**src/rtl/snake_sprite_reader.sv**
```systemverilog
// Two-stage pixel reader for a 16x16 sprite ROM: box test and mirrored
// addressing in stage 1, colour sample and key-out in stage 2.
module snake_sprite_reader #(
  parameter int          X_W       = 10,
  parameter int          Y_W       = 10,
  parameter logic [23:0] KEY_COLOR = 24'h181b1d
) (
  input  logic           i_clk,
  input  logic           i_rst_n,
  input  logic           i_sof,
  input  logic [X_W-1:0] i_pos_x,
  input  logic [Y_W-1:0] i_pos_y,
  input  logic [1:0]     i_dir,
  input  logic           i_valid,
  input  logic [X_W-1:0] i_x,
  input  logic [Y_W-1:0] i_y,
  output logic [7:0]     o_rom_addr,
  input  logic [23:0]    i_rom_data,
  output logic           o_valid,
  output logic           o_hit,
  output logic [23:0]    o_rgb,
  output logic           dbg_state
);

  typedef enum logic {IDLE = 1'b0, ACTIVE = 1'b1} state_t;

  localparam logic [X_W:0] SPAN_X = (X_W+1)'(16);
  localparam logic [Y_W:0] SPAN_Y = (Y_W+1)'(16);

  state_t         state_q, state_d;
  logic [X_W-1:0] anchor_x_q;
  logic [Y_W-1:0] anchor_y_q;
  logic [1:0]     dir_q;

  logic [X_W-1:0] ax;
  logic [Y_W-1:0] ay;
  logic [1:0]     dir_eff;
  logic           active_eff;
  logic           in_x, in_y, in_box;
  logic [3:0]     u, v, col, row;
  logic           s1_valid, s1_in;
  logic           hit;

  always_ff @(posedge i_clk or negedge i_rst_n) begin
    if (!i_rst_n) state_q <= IDLE;
    else          state_q <= state_d;
  end

  always_comb begin
    state_d = state_q;
    if (i_sof) state_d = ACTIVE;
  end

  assign dbg_state = state_q;

  always_ff @(posedge i_clk or negedge i_rst_n) begin
    if (!i_rst_n) begin
      anchor_x_q <= '0;
      anchor_y_q <= '0;
      dir_q      <= '0;
    end else if (i_sof) begin
      anchor_x_q <= i_pos_x;
      anchor_y_q <= i_pos_y;
      dir_q      <= i_dir;
    end
  end

  // The pixel arriving with i_sof already uses the new anchor and dir.
  assign ax         = i_sof ? i_pos_x : anchor_x_q;
  assign ay         = i_sof ? i_pos_y : anchor_y_q;
  assign dir_eff    = i_sof ? i_dir   : dir_q;
  assign active_eff = (state_q == ACTIVE) || i_sof;

  // One extra bit keeps anchor+16 from wrapping, so the box is clipped.
  assign in_x = ({1'b0, i_x} >= {1'b0, ax}) && ({1'b0, i_x} < ({1'b0, ax} + SPAN_X));
  assign in_y = ({1'b0, i_y} >= {1'b0, ay}) && ({1'b0, i_y} < ({1'b0, ay} + SPAN_Y));
  assign in_box = active_eff && in_x && in_y;

  assign u   = i_x[3:0] - ax[3:0];
  assign v   = i_y[3:0] - ay[3:0];
  assign col = dir_eff[0] ? ~u : u;
  assign row = dir_eff[1] ? ~v : v;

  always_ff @(posedge i_clk or negedge i_rst_n) begin
    if (!i_rst_n) begin
      o_rom_addr <= 8'd0;
      s1_valid   <= 1'b0;
      s1_in      <= 1'b0;
    end else begin
      s1_valid <= i_valid;
      s1_in    <= in_box && i_valid;
      if (i_valid) o_rom_addr <= in_box ? {row, col} : 8'd0;
    end
  end

  assign hit = s1_in && (i_rom_data != KEY_COLOR);

  always_ff @(posedge i_clk or negedge i_rst_n) begin
    if (!i_rst_n) begin
      o_valid <= 1'b0;
      o_hit   <= 1'b0;
      o_rgb   <= 24'd0;
    end else begin
      o_valid <= s1_valid;
      o_hit   <= hit;
      o_rgb   <= hit ? i_rom_data : 24'd0;
    end
  end

endmodule

```
**config.mk**
```make
export PLATFORM = ihp-sg13g2
export DESIGN_NAME = snake_sprite_reader
export DESIGN_NICKNAME = d
export VERILOG_FILES = /design/src/rtl/snake_sprite_reader.sv
export SDC_FILE = /design/constraint.sdc
export NUM_CORES = 1
export LEC_CHECK = 0
export BUFFER_PORTS_ARGS = -buffer_cell sg13g2_buf_2
export CORE_UTILIZATION = 54
export CTS_CLUSTER_SIZE = 4
export DETAILED_ROUTE_END_ITERATION = 10
export PLACE_DENSITY = 0.8
export SYNTH_ARGS = -nofsm -noshare
export SYNTH_HDL_FRONTEND = slang
export SYNTH_SLANG_ARGS = --single-unit
```
**constraint.sdc**
```tcl
create_clock -name i_clk -period 1.8 [get_ports i_clk]
set_input_delay 0.18 -clock i_clk [delete_from_list [all_inputs] [get_ports i_clk]]
set_output_delay 0.18 -clock i_clk [all_outputs]
set_load 0.05 [all_outputs]
```
### Yosys cells after proc, flatten, opt, wreduce, memory -nomap -nowiden

Cells that the tools add are included.

| storage, ports and cells | value |
|---|---|
| logic and storage cells | 35 |
| register bits | 59 |
| bits of input ports | 70 |
| output and inout port bits | 35 |

| operators by class | value |
|---|---|
| reduce and logical (&&, ||, !) cells | 7 |
| equality and inequality tests | 1 |
| multiplexer cells | 7 |
| order comparisons | 4 |
| $add $sub $neg | 4 |
| bitwise gates (word level) | 2 |

Operator list:

| operator | count |
|---|---|
| $mux 24 | 1 |
| $ne 24x21->1 const B | 1 |
| $add 10x5->11 const B | 2 |
| $lt 10x11->1 | 2 |
| $ge 10x10->1 | 2 |
| $mux 10 | 2 |
| $mux 4 | 2 |
| $mux 8 | 1 |
| $not 4->4 | 2 |
| $sub 4x4->4 | 2 |
| $logic_and 1x1->1 | 6 |
| $mux 2 | 1 |
| $logic_or 1x1->1 | 1 |

### Logic depth before layout (Yosys ltp)

Gate-level depths: netlist of run 1.

| depth | value |
|---|---|
| word-level depth | 7 |
| depth in mapped cells | 13 |
| mapped depth without buffers | 10 |

### Least setup slack after synthesis of run 1

Ideal clock, no wire load.

| timing | value |
|---|---|
| path type | in2reg |
| start | input i_sof |
| end | register o_rom_addr[0] |
| data required time | 1673 ps |
| arrival | 1397 ps |
| setup time | 127 ps |
| stages on the path | 11 |
| slack | 276 ps |
| path buffers | 4 |
| cell sequence | buf_16 -> buf_8 -> buf_4 -> mux2_1 -> nor2_1 -> mux2_1 -> nor3_1 -> o21ai_1 -> or4_1 -> buf_4 -> o21ai_1 |

| between the ends | value |
|---|---|
| elaborated cells on any way between the ends | 18 |
| those cells by class | 3 x add/sub; 4 x order compare; 5 x mux; 1 x bitwise; 5 x reduce/logical |

RTL lines:

| element | RTL line | source |
|---|---|---|
| start, declared | 10 | `input logic i_sof,` |
| $mux 10 * | - |  |
| via ay[9] | 36 | `logic [Y_W-1:0] ay;` |
| $add 10x5->11 | 76 | `assign in_y = ({1'b0, i_y} >= {1'b0, ay}) && ({1'b0, i_y} < ({1'b0, ay} + SPAN_Y));` |
| $lt 10x11->1 | 76 |  |
| $logic_and 1x1->1 * | 76 |  |
| $logic_and 1x1->1 * | 77 | `assign in_box = active_eff && in_x && in_y;` |
| $mux 8 * | 92 | `if (i_valid) o_rom_addr <= in_box ? {row, col} : 8'd0;` |
| end signal, assigned | 92 |  |
| end, declared | 17 | `output logic [7:0] o_rom_addr,` |

The timed path passes the listed nets; every way through them passes the cells marked *.
A chain may end at the register's enable or synchronous reset.

### Worst setup path after layout of run 1

| timing | value |
|---|---|
| start | register anchor_y_q[5] |
| end | register o_rom_addr[3] |

| between the ends | value |
|---|---|
| longest elaborated chain between the ends | 6 |
| elaborated cells on any way between the ends | 7 |
| those cells by class | 1 x add/sub; 2 x order compare; 2 x mux; 2 x reduce/logical |

Ends and longest elaborated chain:

| element | RTL line | source |
|---|---|---|
| start, declared | 32 | `logic [Y_W-1:0] anchor_y_q;` |
| start signal, assigned | 63 | `anchor_y_q <= i_pos_y;` |
| $mux 10 * | - |  |
| $add 10x5->11 | 76 |  |
| $lt 10x11->1 | 76 |  |
| $logic_and 1x1->1 * | 76 |  |
| $logic_and 1x1->1 * | 77 |  |
| $mux 8 * | 92 |  |

Mark *: on every way between the ends. The rest lies on a longest branch, timed or not.

==> reports/results.ini, run 1 <==
[run_status]
outcome=finished, violations left
violations=max-fanout violations

[cells_and_area]
n_fill_cell=536
fin_util_pct=71.49
multiInputGateArea_sq_um=3153
layoutNonFillerInstCount=573
syn2layout_area_growth_pct=26.74
final_cell_area_sq_um=8281
antenna_cells=0
regArea_sq_um=2890
fin_nets=640
drive_gt1_share_pct=23.91

[timing]
drv_slew=0
setup_tns_ns=0
worst_pin_slew_ns=0.2640
rsz0062_at_grt=false
relSlewSlack_pct=89.47
finalCritPeriodShare_pct=89.82
fmaxAchievable_mhz=618.5
finalCriticalPeriod_ns=1.617
finalSetupViolCount=0
hold_viol=0
finClkSkew_ns=0.007111
drv_fanout=1
whs_ns=0.02716

[setup_path]
slowest_stage=dfrbpq_1
crit_start=anchor_y_q[5]
critPathMaxFanout=5
reg2reg_from=anchor_y_q[5]
startpoint_type=register
end_kind=register
r2r_slack_ns=0.18
cp_common_cell=o21ai_1
critPathMaxStageDelay_ns=0.23
cp_data_arrival_time_ns=1.81
worst-setup-path-type=reg -> reg
path_cells=nand2_1, o21ai_1, buf_2, buf_1, a21oi_1, a221oi_1, a21o_1, o21ai_1, or4_1, buf_1, o21ai_1
crit_required_ns=2.00

[route]
firstDrtPassIters=5
drt_iter0_markers=297
vias=3485
routedWlPerCell_um=26.03
ant_nets=0
vias_per_cell=6.082
wl_um=14920
drcViolationCount=0

[grt]
grt_use_total_pct=9.609
antenna_found_initial=0
grt_start_max_net_pins=17
grt_pass1_vias=3460
grt-ovfl-total=0
grt_pass1_wl_um=22850

[synthesis]
synth-main-ff-cell=dfrbpq_1
synth_nets=477
yosysTopAreaCellShare_pct=44.24
yosysSeqAreaShare_pct=44.24
ys_warn_count=1
yosysTopAreaCell=dfrbpq_1
synth_cell_types=33
syn_area_sq_um=6534
synth_area_leaders=dfrbpq_1 44%, mux2_1 6.1%, xnor2_1 5.6%
synthCells=407
syn-mean-instance-area_sq_um=16.05
ys_seq_elements=59

[cts]
cts_tree=done
cts_resized=0
clk_pin_slew_ns=0.03
cts-root-buf=buf_4
cts_max_level=4
clk_latency_ns=0.33
cts_buffer_depth=2
clock_sinks=59
cts_buffers=17

[floorplan]
taps=0
io_pins=105
die_width_um=145.0
die_area_sq_um=21020
dieHeight_um=145.0
core-area_sq_um=11580
start_util_pct=56.41
rows=28

[power]
ir_worst_vdd_mv=4.820
power_density_nw_per_um2=428.1
p_leak_uw=0.2665

[min_path]
hold_class=in -> reg
min_from=i_rom_data[7]

[job]
maxCapViolations=0

[placed_design]
placement.io_buffers=104
placed_area_sq_um=7486
dp_hpwl_um=10870
place_inst=527
gp_congestion=0.5791

-- metrics by stage --
step                total power, uW  worst slack (ns)
floorplan                      2278            0.2759
global placement               2433           0.04148
detailed placement             2446          -0.03669
CTS                            3541            0.1182
global route                   3690           0.02923
finish                         3545            0.1833
-- per-layer routing --
| metal | wire length (um) | up-vias | global-route usage (%) |
|---|---|---|---|
| Metal5 | 0 | - | 0 |
| Metal4 | 663 | 0 | 0 |
| Metal3 | 6332 | 105 | 14.40 |
| Metal2 | 7921 | 1602 | 25.40 |
| Metal1 | - | 1778 | - |
-- path summary, 6_finish.rpt --
check | to | cells after the start
min in group asynchronous | anchor_x_q[5] | 1
hold reg to reg | o_valid | 0
setup reg to reg | o_rom_addr[3] | 11
setup / recovery | o_rom_addr[3] | 11
hold / removal | o_rgb[7] | 2
max in group asynchronous | o_rgb[0] | 3
-- Yosys cell counts, types with 3 or more instances --
master    instances
xor2_1            3
a21oi_1          19
nand4_1           8
o21ai_1          24
a221oi_1          9
buf_1            12
inv_1            32
dfrbpq_1         59
nand2b_1         14
nor3_1           16
or4_1             3
nor4_1            8
buf_4             3
a22oi_1          17
xnor2_1          25
a21o_1            6
nor2_1           21
and2_1           35
mux2_2            3
and4_1            5
nand2_1          30
or2_1             4
nor2b_1          11
buf_16            3
nand3_1           5
mux2_1           22
-- registers in the layout (all words and copies together) (netlist names) --
register,flops
anchor_y_q,10
s1_in,1
o_hit,1
dir_q,2
o_valid,1
o_rgb,24
anchor_x_q,10
s1_valid,1
o_rom_addr,8
dbg_state,1
-- final cells by class --
type	instances	share of cell area, %
clock inverters	5	0.3287
inverters	33	2.191
repair buffers	165	19.76
multi-input cells	294	38.08
flip-flops and latches	59	34.90
clock buffers	17	4.733
-- cell families (layout without fill, tap and decap cells) --
family          count (synthesis)  count (layout)  share of synthesized area, %
mux                            25              25                         7.027
compound gates                 75              75                         11.96
flops                          59              59                         44.24
simple gates                  166             166                         23.05
buf+inv                        54             220                         7.499
xor+xnor                       28              28                         6.221
-- where the power goes --
| group | switching, uW | total (uW) | internal, uW |
|---|---|---|---|
| Combinational | 321 | 601 | 280 |
| Clock | 397 | 1070 | 676 |
| Sequential | 25.4 | 1870 | 1840 |
| Total | 743 | 3540 | 2800 |
-- cells in the final DEF, fill, tap and decap left out, types with 16 or more instances in the layout --
| cell | Yosys | final |
|---|---|---|
| inv_1 | 32 | 37 |
| mux2_1 | 22 | 22 |
| xnor2_1 | 25 | 25 |
| o21ai_1 | 24 | 24 |
| nor2_1 | 21 | 21 |
| nor3_1 | 16 | 16 |
| dfrbpq_1 | 59 | 59 |
| buf_1 | 12 | 30 |
| nand2_1 | 30 | 30 |
| a21oi_1 | 19 | 19 |
| buf_2 | 2 | 110 |
| dlygate4sd3_1 | 0 | 22 |
| a22oi_1 | 17 | 17 |
| buf_8 | 1 | 18 |
| and2_1 | 35 | 35 |
-- worst max-delay path, delay by kind of cell (launching register included) --
kind / cells / cell delay, ns
compound gates: 6 / 0.64
buf+inv: 3 / 0.32
flops: 1 / 0.23
simple gates: 2 / 0.29
-- what timing repair did --
action | in CTS | in global routing
endpoints found under the setup margin | 0 | 7
hold endpoints to repair | 18 | 4
setup buffers | 0 | 2
hold buffers | 18 | 4
No activity file was read; power rests on OpenSTA's default activity.
==> run 2: changes to the inputs <==
- CELL_PAD_IN_SITES_DETAIL_PLACEMENT: unset -> 0
- CELL_PAD_IN_SITES_GLOBAL_PLACEMENT: unset -> 1
- CORE_UTILIZATION: 54 -> 38
- GPL_ROUTABILITY_DRIVEN: unset -> 0
- PLACE_DENSITY: 0.8 -> 0.76
- clock period: 1.8 -> 1.3 ns (I/O delays scaled with it)
==> run 2 against run 1 <==
The flow finishes with violations (max-fanout violations, negative setup slack). Flip-flop and latch count unchanged. Maximum frequency up 3.3%. Highest routed layer unchanged. Setup slack worse by 0.45 ns. Total power up 42%. Die area up 31%. Via count up 4.8%. Critical endpoint is now o_rom_addr[0]. Sequential share of layout area down 3.1 points. Clock power up 40%.
==> reports/results.ini, run 2 (same netlist as run 1, synthesis figures left out) <==
[cts]
cts_buffer_depth=2
cts_max_level=4
cts_buffers=17
cts-root-buf=buf_4
cts_tree=done
clock_sinks=59
clk_pin_slew_ns=0.03
clk_latency_ns=0.33

[setup_path]
cp_data_arrival_time_ns=1.76
startpoint_type=register
worstRegToRegCells=10
worst-setup-path-type=reg -> reg
crit_required_ns=1.50
critPathMaxFanout=4
end_kind=register

[timing]
drv_fanout=1
finalCriticalPeriod_ns=1.565
drv_slew=0
finalCritPeriodShare_pct=120.4
fin_ws_ns=-0.2647
finalSetupViolCount=9
finClkSkew_ns=0.005462
relSlewSlack_pct=88.78
worst_pin_slew_ns=0.2812
rsz0062_at_grt=true
fmaxAchievable_mhz=639.1
hold_viol=0
setup_tns_ns=-2.194

[min_path]
hold_class=in -> reg
min_path_cells=2

[route]
drt_iter0_markers=189
vias=3654
wl_metal3_um=7050
wl_metal2_um=8165
routedWlPerCell_um=23.20
wl_um=15520
ant_nets=0
firstDrtPassIters=4
drcViolationCount=0
vias_per_cell=5.462
route.metal4.wl_um=307

[floorplan]
rows=34
start_util_pct=38.94
io_pins=105
die_area_sq_um=27600
die_width_um=166.1
core-area_sq_um=16780
dieHeight_um=166.1
taps=0

[run_status]
violations=max-fanout violations, negative setup slack
outcome=finished, violations left

[cells_and_area]
drive_gt1_share_pct=24.07
syn2layout_area_growth_pct=39.46
final_cell_mix=121 x buf_2, 108 x buf_1, 55 x dfrbpq_1
top_regs=o_rgb: 24 flops, anchor_x_q: 10 flops, anchor_y_q: 10 flops
layoutNonFillerInstCount=669
final_common_cell=buf_2
antenna_cells=0
fin_nets=736
top_register=o_rgb
largest_reg_flops=24
fin_util_pct=54.30

[grt]
grt_use_total_pct=7.741
antenna_found_initial=0
grt_pass1_vias=3751
grt_start_max_net_pins=17
grt_pass1_wl_um=24430
grt-ovfl-total=0

[placed_design]
placement.io_buffers=104
dp_hpwl_um=12370
place_inst=618

[power]
power_uw=5045
power_density_nw_per_um2=553.7
ir_worst_vdd_mv=8.575
p_leak_uw=0.5437

[job]
maxCapViolations=0

run 2: layer usage:
layer / global-route usage (%) / vias to the layer above / share of wire (%)
Metal3: 12.42 / 62 / 45
Metal5: 0 / - / 0
Metal2: 19.29 / 1618 / 53
Metal4: 0.04929 / 0 / 2.0
Metal1: - / 1974 / -
run 2: power breakdown:
part           total [uW]  internal (uW)  switching [uW]
Combinational         953            470             482
Sequential           2590           2560            29.9
Clock                1500            936             567
run 2: final timing paths:
kind | endpoint | slack (ns) | startpoint
setup / recovery | o_rom_addr[0] | -0.26 | anchor_x_q[4]
hold / removal | anchor_y_q[9] | 0.06 | i_pos_y[9]
setup reg to reg | o_rom_addr[0] | -0.26 | anchor_x_q[4]
hold reg to reg | o_valid | 0.19 | s1_valid
max in group asynchronous | o_valid | 0.76 | i_rst_n
min in group asynchronous | anchor_x_q[6] | 0.09 | i_rst_n
run 2: repair_timing:
action                                 in CTS  in global routing
endpoints found under the hold margin      25                  0
pin swaps                                  16                  8
setup endpoints to repair                   9                 10
setup buffers                               4                  0
gates resized for setup                     4                  6
hold buffers                               25                  0
run 2: layout make-up:
class	count	area (sq um)
Timing Repair Buffer	261	2437
Fill cell	939	7668
Clock buffer	17	391.9
Multi-Input combinational cell	294	3177
Clock inverter	5	27.22
Inverter	33	181.4
Sequential cell	59	2898
run 2: metrics by stage:
step	setup slack [ns]	area, sq um	hold WS [ns]
floorplan	-0.1653	6537	0.1622
global placement	-0.3824	8208	0.1843
detailed placement	-0.4249	8208	0.1855
CTS	-0.2479	9090	0.04128
global route	-0.3611	9112	0.03702
finish	-0.2647	9112	0.05909
run 2: worst max-delay path, cell delays in order (launching register included):
cell	delay [ns]
dfrbpq_2	0.20
nand3b_1	0.09
a22oi_1	0.09
buf_2	0.13
and3_1	0.13
o21ai_1	0.06
a221oi_1	0.17
a22oi_1	0.11
or4_1	0.25
buf_2	0.11
o21ai_1	0.08
